[src/rtl/mem_port_arbiter.sv]
// Shares the single memory port between instruction fetch and load/store, holds the
// granted transaction on m_* until acknowledge or timeout, and returns data plus done.
module mem_port_arbiter #(
    parameter int AW      = 32,
    parameter int TIMEOUT = 16,
    parameter bit PRIO_RR = 1'b0
) (
    input  logic          clk,
    input  logic          rst,
    input  logic          i_req,
    input  logic [AW-1:0] i_addr,
    output logic          i_gnt,
    output logic [31:0]   i_rdata,
    output logic          i_done,
    input  logic          d_req,
    input  logic          d_we,
    input  logic [3:0]    d_be,
    input  logic [AW-1:0] d_addr,
    input  logic [31:0]   d_wdata,
    output logic          d_gnt,
    output logic [31:0]   d_rdata,
    output logic          d_done,
    output logic          d_err,
    output logic          m_req,
    output logic          m_we,
    output logic [3:0]    m_be,
    output logic [AW-1:0] m_addr,
    output logic [31:0]   m_wdata,
    input  logic [31:0]   m_rdata,
    input  logic          m_ack,
    output logic          busy
);
    typedef enum logic [1:0] {IDLE = 2'd0, BUSY_I = 2'd1, BUSY_D = 2'd2} state_t;

    localparam int            CW       = (TIMEOUT > 2) ? $clog2(TIMEOUT) : 1;
    localparam logic [CW-1:0] CNT_LAST = (TIMEOUT > 0) ? CW'(TIMEOUT - 1) : '0;

    state_t        r_state;
    logic          r_last_d;
    logic [CW-1:0] r_cnt;
    logic          r_m_req;
    logic          r_m_we;
    logic [3:0]    r_m_be;
    logic [AW-1:0] r_m_addr;
    logic [31:0]   r_m_wdata;
    logic          r_i_gnt;
    logic          r_d_gnt;
    logic          r_i_done;
    logic          r_d_done;
    logic          r_d_err;
    logic [31:0]   r_i_rdata;
    logic [31:0]   r_d_rdata;
    logic          r_busy;

    // A requester whose done is showing is withdrawing, so it may not win this edge.
    logic w_i_elig;
    logic w_d_elig;
    logic w_pick_d;
    logic w_pick_i;
    logic w_timeout;

    assign w_i_elig  = i_req && !r_i_done;
    assign w_d_elig  = d_req && !r_d_done;
    assign w_pick_d  = w_d_elig && !(w_i_elig && PRIO_RR && r_last_d);
    assign w_pick_i  = w_i_elig && !w_pick_d;
    assign w_timeout = (TIMEOUT != 0) && (r_cnt == CNT_LAST);

    // NOTE: all state below is updated with non-blocking assignments so every register
    // sees the pre-edge values of the others, regardless of statement order.
    always_ff @(posedge clk) begin
        if (!rst) begin
            r_state   <= IDLE;
            r_last_d  <= 1'b0;
            r_cnt     <= '0;
            r_m_req   <= 1'b0;
            r_m_we    <= 1'b0;
            r_m_be    <= '0;
            r_m_addr  <= '0;
            r_m_wdata <= '0;
            r_i_gnt   <= 1'b0;
            r_d_gnt   <= 1'b0;
            r_i_done  <= 1'b0;
            r_d_done  <= 1'b0;
            r_d_err   <= 1'b0;
            r_i_rdata <= '0;
            r_d_rdata <= '0;
            r_busy    <= 1'b0;
        end else begin
            r_i_gnt  <= 1'b0;
            r_d_gnt  <= 1'b0;
            r_i_done <= 1'b0;
            r_d_done <= 1'b0;
            r_d_err  <= 1'b0;
            case (r_state)
                IDLE: begin
                    r_cnt <= '0;
                    if (w_pick_d) begin
                        r_state   <= BUSY_D;
                        r_busy    <= 1'b1;
                        r_m_req   <= 1'b1;
                        r_m_we    <= d_we;
                        r_m_be    <= d_be;
                        r_m_addr  <= d_addr;
                        r_m_wdata <= d_wdata;
                        r_d_gnt   <= 1'b1;
                        r_last_d  <= 1'b1;
                    end else if (w_pick_i) begin
                        r_state   <= BUSY_I;
                        r_busy    <= 1'b1;
                        r_m_req   <= 1'b1;
                        r_m_we    <= 1'b0;
                        r_m_be    <= 4'b1111;
                        r_m_addr  <= i_addr;
                        r_m_wdata <= '0;
                        r_i_gnt   <= 1'b1;
                        r_last_d  <= 1'b0;
                    end
                end
                BUSY_I, BUSY_D: begin
                    // An ack on the timeout edge still completes normally.
                    if (m_ack || w_timeout) begin
                        r_state   <= IDLE;
                        r_busy    <= 1'b0;
                        r_m_req   <= 1'b0;
                        r_m_we    <= 1'b0;
                        r_m_be    <= '0;
                        r_m_addr  <= '0;
                        r_m_wdata <= '0;
                        r_d_err   <= !m_ack;
                        if (r_state == BUSY_I) begin
                            r_i_done <= 1'b1;
                            if (m_ack) r_i_rdata <= m_rdata;
                        end else begin
                            r_d_done <= 1'b1;
                            if (m_ack && !r_m_we) r_d_rdata <= m_rdata;
                        end
                    end else begin
                        r_cnt <= r_cnt + 1'b1;
                    end
                end
                default: r_state <= IDLE;
            endcase
        end
    end

    assign i_gnt   = r_i_gnt;
    assign i_rdata = r_i_rdata;
    assign i_done  = r_i_done;
    assign d_gnt   = r_d_gnt;
    assign d_rdata = r_d_rdata;
    assign d_done  = r_d_done;
    assign d_err   = r_d_err;
    assign m_req   = r_m_req;
    assign m_we    = r_m_we;
    assign m_be    = r_m_be;
    assign m_addr  = r_m_addr;
    assign m_wdata = r_m_wdata;
    assign busy    = r_busy;

endmodule
[config.mk]
export PLATFORM = asap7
export DESIGN_NAME = mem_port_arbiter
export DESIGN_NICKNAME = d
export VERILOG_FILES = /design/src/rtl/mem_port_arbiter.sv
export SDC_FILE = /design/constraint.sdc
export NUM_CORES = 1
export LEC_CHECK = 0
export BUFFER_PORTS_ARGS = -buffer_cell BUFx2_ASAP7_75t_R
export CAP_MARGIN = 15
export CORE_MARGIN = 1
export CORE_UTILIZATION = 35
export CORNER = TC
export DETAILED_ROUTE_END_ITERATION = 10
export GPL_TIMING_DRIVEN = 0
export PLACE_DENSITY_LB_ADDON = 0.1
export SLEW_MARGIN = 0
export SYNTH_ARGS = -nofsm -noshare
export SYNTH_HDL_FRONTEND = slang
export SYNTH_SLANG_ARGS = --single-unit
[constraint.sdc]
# times in ps, capacitances in fF
create_clock -name clk -period 555 [get_ports clk]
set_clock_uncertainty 15 [all_clocks]
set_input_delay 27.75 -clock clk [delete_from_list [all_inputs] [get_ports clk]]
set_output_delay 27.75 -clock clk [all_outputs]
set_load 1 [all_outputs]
[asap7_excerpts/config.mk]
# Excerpt of asap7/config.mk
# The design's config.mk overrides what is set with ?=.
export DONT_USE_CELLS          = *x1p*_ASAP7* *xp*_ASAP7*
export DONT_USE_CELLS          += SDF* ICG*
export PLACE_DENSITY ?= 0.60
export MIN_ROUTING_LAYER       ?= M2
export MIN_CLK_ROUTING_LAYER   ?= M4
export MAX_ROUTING_LAYER       ?= M7
[asap7_excerpts/tech.lef]
# Excerpt of asap7/lef/asap7_tech_1x_201209.lef
LAYER M2
  TYPE ROUTING ;
  DIRECTION HORIZONTAL ;
  WIDTH 0.018 ;
  PITCH 0.045 0.036 ;
END M2
LAYER M3
  TYPE ROUTING ;
  DIRECTION VERTICAL ;
  PITCH 0.036 ;
  WIDTH 0.018 ;
END M3
LAYER M4
  TYPE ROUTING ;
  DIRECTION HORIZONTAL ;
  PITCH 0.048 ;
  WIDTH 0.024 ;
END M4
LAYER M5
  TYPE ROUTING ;
  DIRECTION VERTICAL ;
  PITCH 0.048 ;
  WIDTH 0.024 ;
END M5
LAYER M6
  TYPE ROUTING ;
  DIRECTION HORIZONTAL ;
  PITCH 0.064 ;
  WIDTH 0.032 ;
END M6
LAYER M7
  TYPE ROUTING ;
  DIRECTION VERTICAL ;
  PITCH 0.064 ;
  WIDTH 0.032 ;
  TYPE ROUTING ;
  DIRECTION VERTICAL ;
END M7
# Excerpt of asap7/lef/asap7sc7p5t_28_R_1x_220121a.lef
SITE asap7sc7p5t
  CLASS CORE ;
  SIZE 0.054 BY 0.270 ;
END asap7sc7p5t
[asap7_excerpts/setRC.tcl]
# Excerpt of asap7/setRC.tcl
# Resistance in kohm and capacitance in fF, per um of wire. Final timing uses extracted values instead.
set_layer_rc -layer M2 -resistance 4.62311E-02 -capacitance 1.84542E-01
set_layer_rc -layer M3 -resistance 3.63251E-02 -capacitance 1.53955E-01
set_layer_rc -layer M4 -resistance 2.03083E-02 -capacitance 1.89434E-01
set_layer_rc -layer M5 -resistance 1.93005E-02 -capacitance 1.71593E-01
set_layer_rc -layer M6 -resistance 1.18619E-02 -capacitance 1.76146E-01
set_layer_rc -layer M7 -resistance 1.25311E-02 -capacitance 1.47030E-01
set_wire_rc -signal -resistance 3.23151E-02 -capacitance 1.73323E-01
set_wire_rc -clock -resistance 5.13971E-02 -capacitance 1.44549E-01
[asap7_excerpts/cells.lib]
/* Parts of the Liberty data used for synthesis and timing (excerpt, values as in the source). It
   holds, for a selection of cell families, the type with the most total area after synthesis of run
   1. Some cells of the worst setup path after layout of run 1 are included. Delay tables are given
   for some arcs of that path, cut to the rows and columns near its slews and loads. Where several
   tables fit an arc's edges, the slowest sets its delay; tables that set no delay on this path are
   left out. The other tables are samples, cut to their first index points. Units and nominal
   conditions, the same in each file, are given once. Everything else is left out. */
/* asap7/lib/NLDM/asap7sc7p5t_AO_RVT_TT_nldm_211120.lib.gz */
library (asap7sc7p5t_AO_RVT_TT_nldm_211120) {
  delay_model : table_lookup;
  capacitive_load_unit (1,ff);
  leakage_power_unit : "1pW";
  time_unit : "1ps";
  voltage_unit : "1V";
  nom_temperature : 25;
  nom_voltage : 0.7;
  operating_conditions (PVT_0P7V_25C) {
    process : 1;
    temperature : 25;
    voltage : 0.7;
  }
  lu_table_template (delay_template_7x7_x1) {
    variable_1 : input_net_transition;
    variable_2 : total_output_net_capacitance;
  }
  cell (AO21x2_ASAP7_75t_R) {
    area : 0.10206;
    leakage_power () {
      value : 173.034;
    }
    pin (Y) {
      direction : output;
      function : "(A1 * A2) + (B)";
      timing () {
        related_pin : "A1";
        timing_sense : positive_unate;
        timing_type : combinational;
        cell_rise (delay_template_7x7_x1) {
          index_1 ("10, 20");
          index_2 ("1.44, 2.88");
          values ( \
            "21.4301, 25.0835", \
            "23.6579, 27.293" \
          );
        }
      }
    }
    pin (A1) {
      direction : input;
      capacitance : 0.556339;
    }
    pin (A2) {
      direction : input;
      capacitance : 0.5718;
    }
    pin (B) {
      direction : input;
      capacitance : 0.572446;
    }
  }
}
/* asap7/lib/NLDM/asap7sc7p5t_INVBUF_RVT_TT_nldm_220122.lib.gz */
library (asap7sc7p5t_INVBUF_RVT_TT_nldm_211120) {
  lu_table_template (delay_template_7x7_x1) {
    variable_1 : input_net_transition;
    variable_2 : total_output_net_capacitance;
  }
  cell (BUFx6f_ASAP7_75t_R) {
    area : 0.1458;
    pin (Y) {
      direction : output;
      function : "A";
      timing () {
        related_pin : "A";
        timing_sense : positive_unate;
        timing_type : combinational;
        cell_rise (delay_template_7x7_x1) {
          index_1 ("40, 80");
          index_2 ("2.88, 5.76, 11.52");
          values ( \
            "24.7103, 27.1907, 31.4782", \
            "31.5073, 34.1041, 38.4662" \
          );
        }
        cell_fall (delay_template_7x7_x1) {
          index_1 ("20, 40");
          index_2 ("5.76, 11.52");
          values ( \
            "23.4789, 27.2467", \
            "29.6023, 33.501" \
          );
        }
      }
    }
    pin (A) {
      direction : input;
      capacitance : 1.20287;
    }
  }
}
/* asap7/lib/NLDM/asap7sc7p5t_OA_RVT_TT_nldm_211120.lib.gz */
library (asap7sc7p5t_OA_RVT_TT_nldm_211120) {
  lu_table_template (delay_template_7x7_x1) {
    variable_1 : input_net_transition;
    variable_2 : total_output_net_capacitance;
  }
  cell (OA211x2_ASAP7_75t_R) {
    area : 0.11664;
    leakage_power () {
      value : 158.446;
    }
    pin (Y) {
      direction : output;
      function : "(A1 * B * C) + (A2 * B * C)";
    }
    pin (A1) {
      direction : input;
      capacitance : 0.488092;
    }
    pin (A2) {
      direction : input;
      capacitance : 0.516908;
    }
    pin (B) {
      direction : input;
      capacitance : 0.393812;
    }
    pin (C) {
      direction : input;
      capacitance : 0.404454;
    }
  }
  cell (OA31x2_ASAP7_75t_R) {
    area : 0.2187;
    pin (Y) {
      direction : output;
      function : "(A1 * B1) + (A2 * B1) + (A3 * B1)";
      timing () {
        related_pin : "B1";
        timing_sense : positive_unate;
        timing_type : combinational;
        when : "(A1 * !A2 * !A3)";
        cell_fall (delay_template_7x7_x1) {
          index_1 ("10, 20, 40");
          index_2 ("5.76, 11.52");
          values ( \
            "38.7167, 49.4156", \
            "42.4927, 53.1991", \
            "49.8757, 60.4876" \
          );
        }
      }
    }
    pin (A1) {
      direction : input;
      capacitance : 0.881756;
    }
    pin (A2) {
      direction : input;
      capacitance : 0.886317;
    }
    pin (A3) {
      direction : input;
      capacitance : 1.06364;
    }
    pin (B1) {
      direction : input;
      capacitance : 0.5018;
    }
  }
}
/* asap7/lib/NLDM/asap7sc7p5t_SEQ_RVT_TT_nldm_220123.lib */
library (asap7sc7p5t_SEQ_RVT_TT_nldm_220123) {
  lu_table_template (delay_template_7x7) {
    variable_1 : input_net_transition;
    variable_2 : total_output_net_capacitance;
  }
  power_lut_template (passive_power_template_7x1) {
    variable_1 : input_transition_time;
  }
  cell (DFFHQNx1_ASAP7_75t_R) {
    area : 0.2916;
    leakage_power () {
      value : 229.737;
    }
    pin (QN) {
      direction : output;
      function : "IQN";
      timing () {
        related_pin : "CLK";
        timing_sense : non_unate;
        timing_type : rising_edge;
        cell_fall (delay_template_7x7) {
          index_1 ("10, 20");
          index_2 ("2.88, 5.76, 11.52");
          values ( \
            "60.6831, 73.1098, 93.7363", \
            "63.9543, 76.3841, 97.0178" \
          );
        }
      }
    }
    pin (CLK) {
      direction : input;
      capacitance : 0.474736;
      internal_power () {
        when : "(!D * !QN)";
        fall_power (passive_power_template_7x1) {
          index_1 ("5, 10, 20");
          values ( \
            "0.573837, 0.570405, 0.564506" \
          );
        }
      }
    }
    pin (D) {
      direction : input;
      capacitance : 0.558822;
    }
    ff (IQN,IQNN) {
      clocked_on : "CLK";
      next_state : "!D";
    }
  }
}
/* asap7/lib/NLDM/asap7sc7p5t_SIMPLE_RVT_TT_nldm_211120.lib.gz */
library (asap7sc7p5t_SIMPLE_RVT_TT_nldm_211120) {
  lu_table_template (delay_template_7x7_x1) {
    variable_1 : input_net_transition;
    variable_2 : total_output_net_capacitance;
  }
  cell (AND4x1_ASAP7_75t_R) {
    area : 0.10206;
    leakage_power () {
      value : 92.1278;
    }
    pin (Y) {
      direction : output;
      function : "(A * B * C * D)";
    }
    pin (A) {
      direction : input;
      capacitance : 0.59462;
    }
    pin (B) {
      direction : input;
      capacitance : 0.552521;
    }
    pin (C) {
      direction : input;
      capacitance : 0.549304;
    }
    pin (D) {
      direction : input;
      capacitance : 0.567779;
    }
  }
  cell (NAND2x2_ASAP7_75t_R) {
    area : 0.1458;
    pin (Y) {
      direction : output;
      function : "(!A) + (!B)";
      timing () {
        related_pin : "B";
        timing_sense : negative_unate;
        timing_type : combinational;
        cell_rise (delay_template_7x7_x1) {
          index_1 ("5, 10, 20");
          index_2 ("5.76, 11.52");
          values ( \
            "17.5814, 29.141", \
            "19.2224, 30.8196", \
            "22.8014, 34.3481" \
          );
        }
      }
    }
    pin (A) {
      direction : input;
      capacitance : 1.92205;
    }
    pin (B) {
      direction : input;
      capacitance : 2.03952;
    }
  }
  cell (OR2x2_ASAP7_75t_R) {
    area : 0.08748;
    pin (Y) {
      direction : output;
      function : "(A) + (B)";
      timing () {
        related_pin : "B";
        timing_sense : positive_unate;
        timing_type : combinational;
        cell_fall (delay_template_7x7_x1) {
          index_1 ("40, 80");
          index_2 ("2.88, 5.76");
          values ( \
            "36.7419, 42.4701", \
            "45.286, 51.1951" \
          );
        }
      }
    }
    pin (A) {
      direction : input;
      capacitance : 0.506717;
    }
    pin (B) {
      direction : input;
      capacitance : 0.520764;
    }
  }
}
# Yosys cells after proc, flatten, opt, wreduce, memory -nomap -nowiden

Cells that the tools add are included.

Word-level logic and storage cells: 73
Output and inout bits: 140
Bits in registers: 145
Input bits: 138

Eq/ne operators: 6
Muxes and demuxes: 28
Bitwise gates (word level): 3
Reductions and logical operators: 21
$add $sub $neg: 1

Operators by type and width:

| kind                                          | number |
|---|---|
| two-way mux 32 bit                            | 5 |
| case mux 32 bit (2 select lines)              | 2 |
| two-way mux 4 bit                             | 4 |
| case mux 4 bit (2 select lines)               | 2 |
| two-way mux 1 bit                             | 9 |
| AND reduction 4 bit                           | 2 |
| two-way mux 2 bit                             | 3 |
| AND reduction 2 bit                           | 3 |
| AND reduction 3 bit                           | 2 |
| logical NOT 1 bit                             | 5 |
| adder 4 x 1 -> 4 bit, second input constant   | 1 |
| == test 4 bit, second input constant          | 1 |
| logical AND 1 bit                             | 4 |
| inequality test 2 bit, second input constant  | 2 |
| case mux 1 bit (2 select lines)               | 2 |
| case mux 2 bit (2 select lines)               | 1 |
| inequality test 3 bit, second input constant  | 1 |
| NOT 1 bit                                     | 3 |
| OR reduction 3 bit                            | 1 |
| == test 2 x 1 -> 1 bit, second input constant | 1 |
| == test 2 bit, second input constant          | 1 |
| logical NOT 2 bit                             | 1 |
| nonzero test 2 bit                            | 1 |
| OR reduction 2 bit                            | 1 |
| logical OR 1 bit                              | 1 |

# Depth between registers and ports, before layout

Gate-level depths: netlist of run 1.

Depth after elaboration: 7
Gate-level depth with buffers: 7
Mapped depth without buffers: 4

# Least setup slack after synthesis of run 1

No wires, ideal clock.

Path kind: register to register
From: reg r_state[0]
To: reg r_busy, in the netlist busy
Arrival time: 237.3 ps
Setup time: 17.0 ps
Cell stages (with the launch flop): 7
Required time: 523.0 ps
Slack: 285.7 ps
Period minus slack after synthesis: 269.3 ps
Buffers on the path: 2
Cell sequence: DFFHQNx1 OR2x2 OA31x2 BUFx6f NAND2x2 BUFx6f AO21x2

Cells in the longest elaborated chain, start to end: 4
Elaborated cells on any way between the ends: 9
Those cells by class: eq/ne: 4; mux: 1; reduce/logical: 4

RTL lines:

| element                                                                             | RTL line | RTL |
|---|---|---|
| start: declaration                                                                  | 38       | `state_t r_state;` |
| start signal: assignment                                                            | 72       | `r_state <= IDLE;` |
| start signal: assignment                                                            | 98       | `r_state <= BUSY_D;` |
| start signal: assignment                                                            | 108      | `r_state <= BUSY_I;` |
| == test 2 x 1 -> 1 bit / == test 2 bit (equally long branches)                      | 94       | `case (r_state)` |
| OR reduction 2 bit                                                                  | 94       |  |
| inequality test 2 bit (no source line) / nonzero test 2 bit (equally long branches) | --       |  |
| AND reduction 3 bit (no source line)                                                | --       |  |
| end signal: assignment                                                              | 87       | `r_busy <= 1'b0;` |
| end signal: assignment                                                              | 99       | `r_busy <= 1'b1;` |
| end signal: assignment                                                              | 109      | `r_busy <= 1'b1;` |
| end: declaration                                                                    | 53       | `logic r_busy;` |

Several ways; a longest one is shown, not always the timed one.
A chain may end at the register's enable or synchronous reset.

# Worst setup path in the final report of run 1

From: reg r_state[0]
To: reg r_m_addr[27], in the netlist m_addr[27]

Cells in the longest elaborated chain, start to end: 4
Elaborated cells on any way between the ends: 9
Those cells by class: eq/ne: 4; mux: 1; reduce/logical: 4

RTL lines:

| element                                                                             | RTL line | RTL |
|---|---|---|
| == test 2 x 1 -> 1 bit / == test 2 bit (equally long branches)                      | 94       |  |
| OR reduction 2 bit                                                                  | 94       |  |
| inequality test 2 bit (no source line) / nonzero test 2 bit (equally long branches) | --       |  |
| AND reduction 3 bit (no source line)                                                | --       |  |
| end signal: assignment                                                              | 103      | `r_m_addr <= d_addr;` |
| end signal: assignment                                                              | 113      | `r_m_addr <= i_addr;` |
| end: declaration                                                                    | 44       | `logic [AW-1:0] r_m_addr;` |

Several ways; a longest one is shown, not always the timed one.

# Use of the excerpt's cells after synthesis of run 1

Instances and area:

| cell type                     | number | total area (µm²) |
|---|---|---|
| DFFHQNx1                      | 145    | 42.282 |
| OA211x2                       | 65     | 7.582 |
| AND4x1                        | 74     | 7.552 |
| AO21x2                        | 70     | 7.144 |
| BUFx6f                        | 11     | 1.604 |
| OR2x2                         | 6      | 0.525 |
| OA31x2                        | 1      | 0.219 |
| NAND2x2                       | 1      | 0.146 |
| types not in the excerpt (23) | 443    | 32.499 |
| total                         | 816    | 99.552 |

# Cell delays on the worst setup path of the routed design of run 1

Extracted parasitics: loads include the wires, and delays are computed at the effective capacitance, not at the whole load.

Path kind: register to register
Clock arrival at the launching flip-flop: 83.8 ps

Arc by arc:

| cell type | timing arc | transitions  | wire delay to the input (ps) | input transition (ps) | fanout | load capacitance (fF) | arc delay (ps) |
|---|---|---|---|---|---|---|---|
| DFFHQNx1  | CLK -> QN  | rise -> fall | 0.0                          | 17.0                  | 6      | 5.45                  | 73.8 |
| OR2x2     | B -> Y     | fall -> fall | 0.2                          | 53.1                  | 4      | 3.11                  | 39.8 |
| OA31x2    | B1 -> Y    | fall -> fall | 0.2                          | 18.2                  | 7      | 7.98                  | 45.3 |
| BUFx6f    | A -> Y     | fall -> fall | 1.4                          | 37.2                  | 10     | 8.20                  | 29.9 |
| NAND2x2   | B -> Y     | fall -> rise | 0.4                          | 15.8                  | 7      | 11.24                 | 31.1 |
| BUFx6f    | A -> Y     | rise -> rise | 2.7                          | 59.5                  | 10     | 7.79                  | 31.3 |
| AO21x2    | A1 -> Y    | rise -> rise | 1.8                          | 19.0                  | 1      | 0.62                  | 21.4 |

Arrival time: 363.1 ps
Required time: 609.8 ps
Slack: 246.7 ps

==> metrics.md, run 1 <==
| Metric | Value |
|---|---|
| H-tree levels | 4 |
| Fillers | 1588 |
| Mapped Nets | 954 |
| Total power draw | 904.8 uW |
| Yosys Warn Count | 1 |
| DIE AREA | 355.9 sq um |
| Peak supply drop | 1.913 mV |
| CTS buffer count | 17 |
| Number of port buffers | 277 |
| Drt via density | 6.086 |
| M3 WL post-DR | 1349 um |
| Grt ovf | 0 |
| Io pins | 278 |
| Final slew viol count | 0 |
| Syn Inst Count | 816 |
| M2 Wirelength | 1154 um |
| Share of the synthesized area in the top cell type | 42.47% |
| Worst-Skew Late Latency | 84 ps |
| #FFs+latches synth | 145 |
| Reg clk slew, reported paths | 17 ps |
| Sequential area share after synthesis | 42.47% |
| Post-synth top area cell | DFFHQNx1 |
| Slew margin rel. | 81.27% |
| Synth-to-Final Area Change | 54.07% |
| DRT antenna net count | 0 |
| DRC | 0 |
| Core area | 281.1 sq um |
| Register area | 42.28 sq um |
| Max-cap violations | 0 |
| Number of inserted diodes | 0 |
| RSZ-0062 raised after global routing | false |
| Post-CTS Setup Inserts | 0 |
| Ys async rst share | 0% |
| Syn_area_per_cell | 0.1220 sq um |
| Synth top cells by count | INVx1 (146), DFFHQNx1 (145), AND2x2 (74), AND4x1 (74), AO21x2 (70) |
| Die H | 18.87 um |
| Initial Util | 35.41% |
| Leading cell type by number of instances after synthesis | INVx1 |
| Setup TNS Final | 0 ps |
| Main flop type after synthesis | DFFHQNx1 |
| Simple-gate share of the synthesized area | 25.23% |
| Multi-input logic area | 44.40 sq um |
| Worst EP required | 610 ps |
| CTS sink cnt | 145 |
| All-layer global routing usage | 9.625% |
| Vias | 9464 |
| Drt first-iter violations | 169 |
| CP endpoint kind | flip-flop |
| Nets | 1556 |
| Largest net degree at the start of global routing | 17 |
| Vias in the first global route | 9041 |
| First-pass GRT wire length | 4455 um |
| Final Util | 54.56% |
| Final GP Congestion | 0.5564 |
| Worst Path Max Fanout | 10 |
| DP HPWL | 2036 um |
| Crit path kind | flip-flop to flip-flop |
| Synth area leaders | DFFHQNx1 (42%), OA211x2 (7.6%), AND4x1 (7.6%) |
| Pwr dens | 5899 nW/um^2 |
| Wire length per cell | 1.863 um |
| Uppermost layer routed | M5 |
| Pre-antenna DRT Iters | 4 |
| Share of post-route cells with drive strength above 1 | 63.59% |
| Final wirelength | 2897 um |
| Compound-cell area share of the yosys netlist | 18.92% |
| Hold Vio Cnt, Final | 0 |
| Fin crit period | 308.3 ps |
| Pin slew with the least headroom to its limit | 59.94 ps |
| F_max | 3243 MHz |
| Status | complete, no violations |
| Clock Path Buffers | 2 |
| CTS tree | built |
| Routed wl M4 | 252 um |
| FP Rows | 62 |
| Die X | 18.87 um |
| Cts repair resizes | 0 |
| Syn Std Cell Area | 99.55 sq um |
| Main combinational cell family by area after synthesis | simple AND/OR/NAND/NOR gates |
| Final setup fails | 0 |
| Leakage | 0.1533 uW |
| Worst Hold Class | input pin to flip-flop |
| Root buf cell | BUFx4 |
| Critical Path AT | 363 ps |
| Final period util | 55.55% |
| Worst Setup Start Kind | flip-flop |
| Xor/xnor cell area share of the yosys netlist | 0.1757% |
| Synth cell types | 31 |
| Adder-cell share of the synthesized area | 0.2636% |
## cell usage in the layout (no fill, tap or decap), types with 3 or more instances in the layout
cell type,instances
AO21x1,35
BUFx24,3
AND4x1,74
AO21x2,70
AND3x1,38
AND2x2,74
DFFHQNx1,145
CKINVDCx5p33,6
INVx1,146
BUFx2,634
BUFx6f,11
BUFx10,16
OR4x1,3
OR2x2,6
OA211x2,65
BUFx3,7
NAND2x1,69
## critical path, stage by stage, from the launching register on
cell	delay, ps
DFFHQNx1	74
OR2x2	40
OA31x2	45
BUFx6f	30
NAND2x2	31
BUFx6f	31
AO21x2	21
## path summary, 6_finish.rpt
check                          startpoint                       to  slack [ps]  cells after the start
setup reg to reg  r_state[0]$_SDFFE_PN0P_  m_addr[27]$_SDFFE_PN0P_         247                      6
hold reg to reg     r_cnt[2]$_SDFFE_PN0P_    r_cnt[2]$_SDFFE_PN0P_          53                      1
setup / recovery  r_state[0]$_SDFFE_PN0P_  m_addr[27]$_SDFFE_PN0P_         247                      6
hold / removal                  d_addr[0]   m_addr[0]$_SDFFE_PN0P_           1                      5
## metal layers
layer  track usage (%)  vias up
M1                   -     3890
M2               20.96     4868
M3               18.89      555
M4               3.782      151
M5               3.476        0
M6                   0        0
M7                   0        -
## cells by family after synthesis
| logic type | after synthesis |
|---|---|
| and+or+nand+nor | 272 |
| AOI/OAI and AO/OA | 177 |
| xor gates and xnor gates | 1 |
| buffers and inverters | 219 |
| adders and majority gates | 2 |
| DFF | 145 |
## sequential cells by signal, indices dropped and copies added, names as in the netlist
| signal | flops |
|---|---|
| m_be | 4 |
| i_rdata | 32 |
| d_done | 1 |
| i_done | 1 |
| d_gnt | 1 |
| m_wdata | 32 |
| r_cnt | 4 |
| m_addr | 32 |
| d_rdata | 32 |
| d_err | 1 |
| i_gnt | 1 |
| r_state | 2 |
| m_we | 1 |
| busy | 1 |
## power by group
group	switching (uW)	leakage (uW)	internal [uW]
sequential	9.27	0.0322	341
combinational	88.1	0.112	119
clock	152	0.00898	195
total	249	0.153	655
## stage by stage
stage | setup WS [ps] | hold WS (ps) | cell area, sq um | instances
after floorplan | 285.7 | 20.03 | 99.55 | 816
after global placement | 246.0 | 49.92 | 123.4 | 1217
after detailed placement | 246.1 | 49.86 | 123.4 | 1217
after CTS | 244.5 | -16.58 | 149.4 | 1500
after global routing | 237.1 | 0.08096 | 153.4 | 1555
final | 246.7 | 0.9664 | 153.4 | 1555
## repair_timing
item | in CTS | in global routing
endpoints found under the hold margin | 144 | 30
endpoints found under the setup margin | 0 | 0
hold buffers | 251 | 55
## cell type report
class                   instances  area share (%)
multi-input cells             452           28.94
repair buffers                583           27.71
flip-flops and latches        145           27.57
inverters                     147           4.202
plain buffers                  72           4.192
clock buffers                  20           3.051
well taps                     124           2.357
clock inverters                12           1.977
Note: power is estimated with default switching activity, not from simulation.
==> run 2: changes to the inputs <==
Clock period 555 ps to 280 ps, I/O delays scaled along.
==> run 2 against run 1 <==
  * The run now ends with setup timing unresolved
  * Die area unchanged
  * Via count increased by 7.2%
  * Fmax increased by 9.6%
  * Clock power increased by 98%
  * Critical endpoint is now m_wdata[31]$_SDFFE_PN0P_
  * Largest power group unchanged
  * Highest routed layer unchanged
==> metrics.md, run 2 (synthesis gave the netlist of run 1 again) <==
| Metric | Value |
|---|---|
| Status | finished with violations |
| Failing checks | setup timing |
| Final wirelength | 3150 um (+8.7%) |
| Psw | 508.9 uW (+100%) |
| Number of inserted diodes | 0 (unchanged) |
| All-layer global routing usage | 9.812% (+0.19 points) |
| Drt first-iter violations | 213 (+26%) |
| Sequential power share | 37.7% (-1.1 points) |
| Initial Util | 35.41% (unchanged) |
| Number of port buffers | 277 (unchanged) |
| Final GP Congestion | 0.5564 (unchanged) |
| CTS sink cnt | 145 (unchanged) |
| Root buf cell | BUFx4 |
| DP HPWL | 2036 um (unchanged) |
| Final period util | 100.5% (+45 points) |
| Peak supply drop | 3.723 mV (+95%) |
| Max incr delay on CP | 63 ps (-11 ps) |
| Vias | 10150 (+7.2%) |
| Die X | 18.87 um (unchanged) |
| Crit path kind | flip-flop to flip-flop |
| R2r worst-path depth | 8 (+2) |
| Final setup fails | 14 (+14) |
| Routed wl M4 | 259 um (+2.8%) |
| H-tree levels | 4 (unchanged) |
| Commonest non-fill, non-tap cells in the layout | BUFx2 (707), INVx1 (146), DFFHQNx1 (144), AND2x2 (74), AND4x1 (74) |
| Vias in the first global route | 9157 (+1.3%) |
| Max-cap violations | 0 (unchanged) |
| Fin crit period | 281.4 ps (-26.92 ps) |
| Largest net degree at the start of global routing | 17 (unchanged) |
| Nets | 1667 (+7.1%) |
| Fillers | 1494 (-5.9%) |
| Worst Setup Start Kind | flip-flop |
| Critical path, cell by cell | BUFx6f -> NAND2x2 -> OA31x2 -> BUFx6f -> NAND2x2 -> BUFx6f -> BUFx6f -> AO21x2 |
| Clk pwr share | 37.4% (-1.0 points) |
| RSZ-0062 raised after global routing | true |
| Worst Path Max Fanout | 7 (-3) |
| Combinational share of power | 24.9% (+2.0 points) |
| Critical Path AT | 336 ps (-27 ps) |
| Reg2reg end | m_wdata[31]$_SDFFE_PN0P_ |
| Grt ovf | 0 (unchanged) |
| Final slew viol count | 0 (unchanged) |
| Most common cell after layout, fill and taps aside | BUFx2 |
| CP Capture Point | m_wdata[31]$_SDFFE_PN0P_ |
| Share of post-route cells with drive strength above 1 | 66.34% (+2.8 points) |
| Final Util | 58.20% (+3.6 points) |
| Setup ws final | -1.392 ps (-248.1 ps) |
| M2 Wirelength | 1214 um (+5.2%) |
| Core area | 281.1 sq um (unchanged) |
| DRC | 0 (unchanged) |
| Drt via density | 6.091 (about the same) |
| CTS buffer count | 17 (unchanged) |
| Net Sw Frac | 27.63% (+0.079 points) |
| Leakage | 0.1645 uW (+7.3%) |
| Worst Hold Class | input pin to flip-flop |
| R2R setup slack | -1 ps (-248 ps) |
| Hold Vio Cnt, Final | 0 (unchanged) |
| Io pins | 278 (unchanged) |
| CTS tree | built |
| Total power draw | 1842 uW (+100%) |
| Worst R2R Start | r_state[1]$_SDFFE_PN0P_ |
| Worst setup path startpoint | r_state[1]$_SDFFE_PN0P_ |
| DIE AREA | 355.9 sq um (unchanged) |
| CP endpoint kind | flip-flop |
| Clock Path Buffers | 2 (unchanged) |
| First-pass GRT wire length | 4533 um (+1.8%) |
| Crit path top cell by count | BUFx6f |
| Pin slew with the least headroom to its limit | 60.31 ps (+0.3756 ps) |
| FP Rows | 62 (unchanged) |
| Wire length per cell | 1.891 um (+1.5%) |
| Pre-antenna DRT Iters | 3 (-1) |
| Cell internal pwr | 1333 uW (+100%) |
| Synth-to-Final Area Change | 64.35% |
| M3 WL post-DR | 1524 um (+13%) |
| Worst-Skew Late Latency | 84 ps (about the same) |
| Pwr dens | 11260 nW/um^2 (+91%) |
| Slew margin rel. | 81.15% (-0.12 points) |
| Worst EP required | 335 ps (-275 ps) |
| Reg clk slew, reported paths | 18 ps (about the same) |
| F_max | 3554 MHz (+9.6%) |
| Slowest stage cell, crit path | DFFHQNx1 |
| Die H | 18.87 um (unchanged) |
| DRT antenna net count | 0 (unchanged) |
run 2: changes by cell type in the layout (fill, tap and decap cells not counted), sizes merged:
cell   change
BUF      +110
NAND2      +1
run 2: critical path, delay by kind of cell (launching register included):
| family | cells | cell delay, ps |
|---|---|---|
| and+or+nand+nor | 2 | 27 |
| AOI/OAI and AO/OA | 2 | 58 |
| buffers and inverters | 4 | 99 |
| DFF | 1 | 63 |
run 2: stage by stage:
stage	TNS (ps)	std cells	cell area, sq um	setup slack (ps)	hold slack, ps
after global routing	-227.0	1666	163.6	-8.559	0.1057
after detailed placement	-2049	1217	123.4	-28.89	36.11
after floorplan	0	816	99.55	10.75	6.281
after global placement	-2122	1217	123.4	-28.96	36.17
after CTS	-37.39	1510	150.7	-1.849	-28.41
final	-9.195	1666	163.6	-1.392	0.9252
run 2: cell type report:
cell class,instances,area (sq um),share of cell area (%)
clock buffer,20,4.680,2.860
inverter,147,6.444,3.939
clock inverter,12,3.033,1.853
sequential,145,42.30,25.85
buffer,72,7.611,4.652
multi-input combinational,453,44.60,27.26
tap,124,3.616,2.210
timing repair buffer,693,51.34,31.38
run 2: power by group through the flow:
stage / logic, uW / registers (uW) / clock network [uW]
after floorplan: 226 / 715 / 0
after global placement: 338 / 717 / 0
after detailed placement: 337 / 717 / 0
after CTS: 407 / 695 / 695
after global routing: 481 / 695 / 717
final: 460 / 694 / 688
run 2: repair_timing:
| item | 4_1_cts | 5_1_grt |
|---|---|---|
| endpoints found under the hold margin | 145 | 69 |
| hold buffers | 253 | 142 |
| pin swaps | 3 | 10 |
| endpoints found under the setup margin | 125 | 126 |
| resized for setup | 20 | 36 |
| setup buffers | 4 | 11 |
| cloned | 4 | 3 |
run 2: worst min path at each step:
stage                                     endpoint  cells past startpoint        start
final                       m_addr[5]$_SDFFE_PN0P_                      6    d_addr[5]
after global routing       m_addr[25]$_SDFFE_PN0P_                      6   d_addr[25]
after CTS                  m_addr[19]$_SDFFE_PN0P_                      4   i_addr[19]
after detailed placement  i_rdata[16]$_SDFFE_PN0P_                      2  m_rdata[16]
after global placement    i_rdata[22]$_SDFFE_PN0P_                      2  m_rdata[22]
after floorplan                   d_err$_SDFF_PN0_                      2        m_ack
run 2: layer usage:
metal | up-vias | part of all wire (%) | track usage (%)
M7 | - | 0 | 0
M6 | 0 | 0 | 0
M5 | 0 | 4.8 | 3.499
M4 | 170 | 8.2 | 3.716
M3 | 608 | 48 | 19.38
M2 | 5257 | 39 | 21.39
M1 | 4113 | - | -
==> run 3: changes to the inputs <==
Settings changed: ABC_CLOCK_PERIOD_IN_PS set to 350, CORE_UTILIZATION 35 to 30.
Clock period 280 ps to 350 ps, I/O delays scaled along.
==> run 3 against run 2 <==
  * The flow now finishes without violations
  * Register-to-register slack gained 26 ps
  * Critical path depth shrank 1
  * Power shrank 19%
  * Combinational power shrank 24%
  * Die area grew 15%
  * Cell count grew 0.18%
  * First-iteration DRC count shrank 61%
  * Clock power shrank 15%
  * Design area shrank 2.1%
  * Non-clock buffer count shrank 4
  * Count of clock-buffer cells in the layout grew 5
  * Worst setup slack gained 26 ps
  * Highest routed layer unchanged
==> metrics.md, run 3 (synthesis gave the netlist of run 1 again) <==
| Metric | Value |
|---|---|
| Final wirelength | 3094 um (-1.8%) |
| RSZ-0062 raised after global routing | false |
| Drt first-iter violations | 83 (-61%) |
| Cell count after placement | 1227 (+0.82%) |
| Total power draw | 1496 uW (-19%) |
| Psw | 371.3 uW (-27%) |
| DRC | 0 (unchanged) |
| R2R setup slack | 25 ps (+26 ps) |
| Pin slew with the least headroom to its limit | 61.33 ps (+1.022 ps) |
| Combinational share of power | 23.5% (-1.4 points) |
| Fin crit period | 325.0 ps (+43.61 ps) |
| H-tree levels | 4 (unchanged) |
| Wire length per cell | 1.854 um (-2.0%) |
| Critical Path AT | 381 ps (+45 ps) |
| Cts repair resizes | 0 (-100%) |
| Share of post-route cells with drive strength above 1 | 66.06% (-0.28 points) |
| Io pins | 278 (unchanged) |
| Fillers | 1812 (+21%) |
| Reg2reg end | m_wdata[1]$_SDFFE_PN0P_ |
| Reg clk slew, reported paths | 16 ps (-2 ps) |
| CTS sink cnt | 145 (unchanged) |
| Die H | 20.22 um (+7.2%) |
| Worst R2R Start | r_state[0]$_SDFFE_PN0P_ |
| Core area | 328.2 sq um (+17%) |
| Vias in the first global route | 8987 (-1.9%) |
| DIE AREA | 408.7 sq um (+15%) |
| Pre-antenna DRT Iters | 3 (unchanged) |
| Hold WS | 4.601 ps (+3.676 ps) |
| Largest net degree at the start of global routing | 17 (unchanged) |
| Vias | 9822 (-3.2%) |
| DRT antenna net count | 0 (unchanged) |
| WHS Path Cells | 6 (unchanged) |
| M3 WL post-DR | 1436 um (-5.8%) |
| Final slew viol count | 0 (unchanged) |
| Final period util | 92.86% (-7.6 points) |
| Status | complete, no violations |
| Cell internal pwr | 1125 uW (-16%) |
| Hold-fix buffers, CTS | 253 (unchanged) |
| Post-CTS Setup Inserts | 0 (-4) |
| Clk pwr share | 39.3% (+1.9 points) |
| Routed wl M4 | 269 um (+3.9%) |
| Commonest non-fill, non-tap cells in the layout | BUFx2 (741), INVx1 (146), DFFHQNx1 (145), AND2x2 (74), AND4x1 (74) |
| Leakage | 0.1630 uW (-0.90%) |
| Max-cap violations | 0 (unchanged) |
| Grt ovf | 0 (unchanged) |
| Synth-to-Final Area Change | 60.97% |
| Setup TNS Final | 0 ps (+9.195 ps) |
| F_max | 3077 MHz (-13%) |
| Pwr dens | 9336 nW/um^2 (-17%) |
| First-pass GRT wire length | 4557 um (+0.53%) |
| Final setup fails | 0 (-14) |
| Net Sw Frac | 24.81% (-2.8 points) |
| All-layer global routing usage | 8.811% (-1.0 points) |
| CTS tree | built |
| Hold path startpoint | d_addr[19] |
| M2 Wirelength | 1253 um (+3.2%) |
| Final GP Congestion | 0.5655 (+1.6%) |
| DP HPWL | 2151 um (+5.6%) |
| CP endpoint kind | flip-flop |
| Number of inserted diodes | 0 (unchanged) |
| Clock Path Buffers | 2 (unchanged) |
| Worst Path Max Fanout | 10 (+3) |
| Worst Hold Class | input pin to flip-flop |
| Nets | 1662 (-0.30%) |
| Worst Setup Start Kind | flip-flop |
| Slew margin rel. | 80.83% (-0.32 points) |
| CTS buffer count | 17 (unchanged) |
| Most common cell after layout, fill and taps aside | BUFx2 |
| Worst-Skew Late Latency | 85 ps (about the same) |
| Hold Vio Cnt, Final | 0 (unchanged) |
| Crit path kind | flip-flop to flip-flop |
| Register area | 42.28 sq um (about the same) |
| Root buf cell | BUFx4 |
| Peak supply drop | 3.655 mV (-1.8%) |
| Initial Util | 30.33% (-5.1 points) |
| Multi-input logic area | 44.40 sq um (-0.46%) |
| Die X | 20.22 um (+7.2%) |
| Fin cells | 1669 (+0.18%) |
| FP Rows | 67 (+8.1%) |
| Sequential power share | 37.2% (-0.5 points) |
| Worst EP required | 406 ps (+71 ps) |
| R2r worst-path depth | 7 (-1) |
| Drt via density | 5.885 (-3.4%) |
| Worst hold endpoint | m_addr[19]$_SDFFE_PN0P_ |
| Number of port buffers | 277 (unchanged) |
[run 3: power groups by stage]
stage	logic, uW	clock network [uW]	registers, uW
floorplan	181	0	572
global placement	272	0	574
detailed placement	272	0	573
CTS	319	596	557
global route	370	611	557
finish	351	588	557
[run 3: worst max-delay path, cell delays in order (launching register included)]
cell,delay (ps)
DFFHQNx1,74
OR2x2,40
OA31x2,45
BUFx6f,30
NAND2x2,32
BUFx6f,32
AO21x2,21
BUFx2,17
[run 3: final cells by class]
class	count	area share [%]
timing repair buffer	689	31.34
multi-input combinational	452	27.70
sequential	145	26.39
inverter	147	4.021
buffer	72	4.012
clock buffer	25	3.767
tap	134	2.438
clock inverter	5	0.3275
[run 3: worst max-delay path by stage]
stage / startpoint / end / slack (ps)
after floorplan: r_state[0]$_SDFFE_PN0P_ / busy$_SDFFE_PN0P_ / 81
after global placement: r_state[0]$_SDFFE_PN0P_ / m_wdata[1]$_SDFFE_PN0P_ / 38
after detailed placement: r_state[0]$_SDFFE_PN0P_ / m_wdata[1]$_SDFFE_PN0P_ / 40
after CTS: r_state[0]$_SDFFE_PN0P_ / m_wdata[1]$_SDFFE_PN0P_ / 23
after global routing: r_state[0]$_SDFFE_PN0P_ / m_wdata[2]$_SDFFE_PN0P_ / 12
final: r_state[0]$_SDFFE_PN0P_ / m_wdata[1]$_SDFFE_PN0P_ / 25
[run 3: per-layer routing]
metal / track usage, % / share of wire, %
M2: 19.74 / 40
M3: 17.21 / 46
M4: 3.269 / 8.7
M5: 2.773 / 4.4
M6: 0 / 0
M7: 0 / 0
[run 3: stage by stage]
step	instance area (sq um)	util [%]	setup WS, ps
2_1_floorplan	99.55	-	80.75
3_3_place_gp	123.7	37.67	37.95
3_5_place_dp	123.7	37.67	39.73
4_1_cts	148.7	45.29	23.36
5_1_grt	160.2	48.82	12.45
6_report	160.2	48.82	25.00
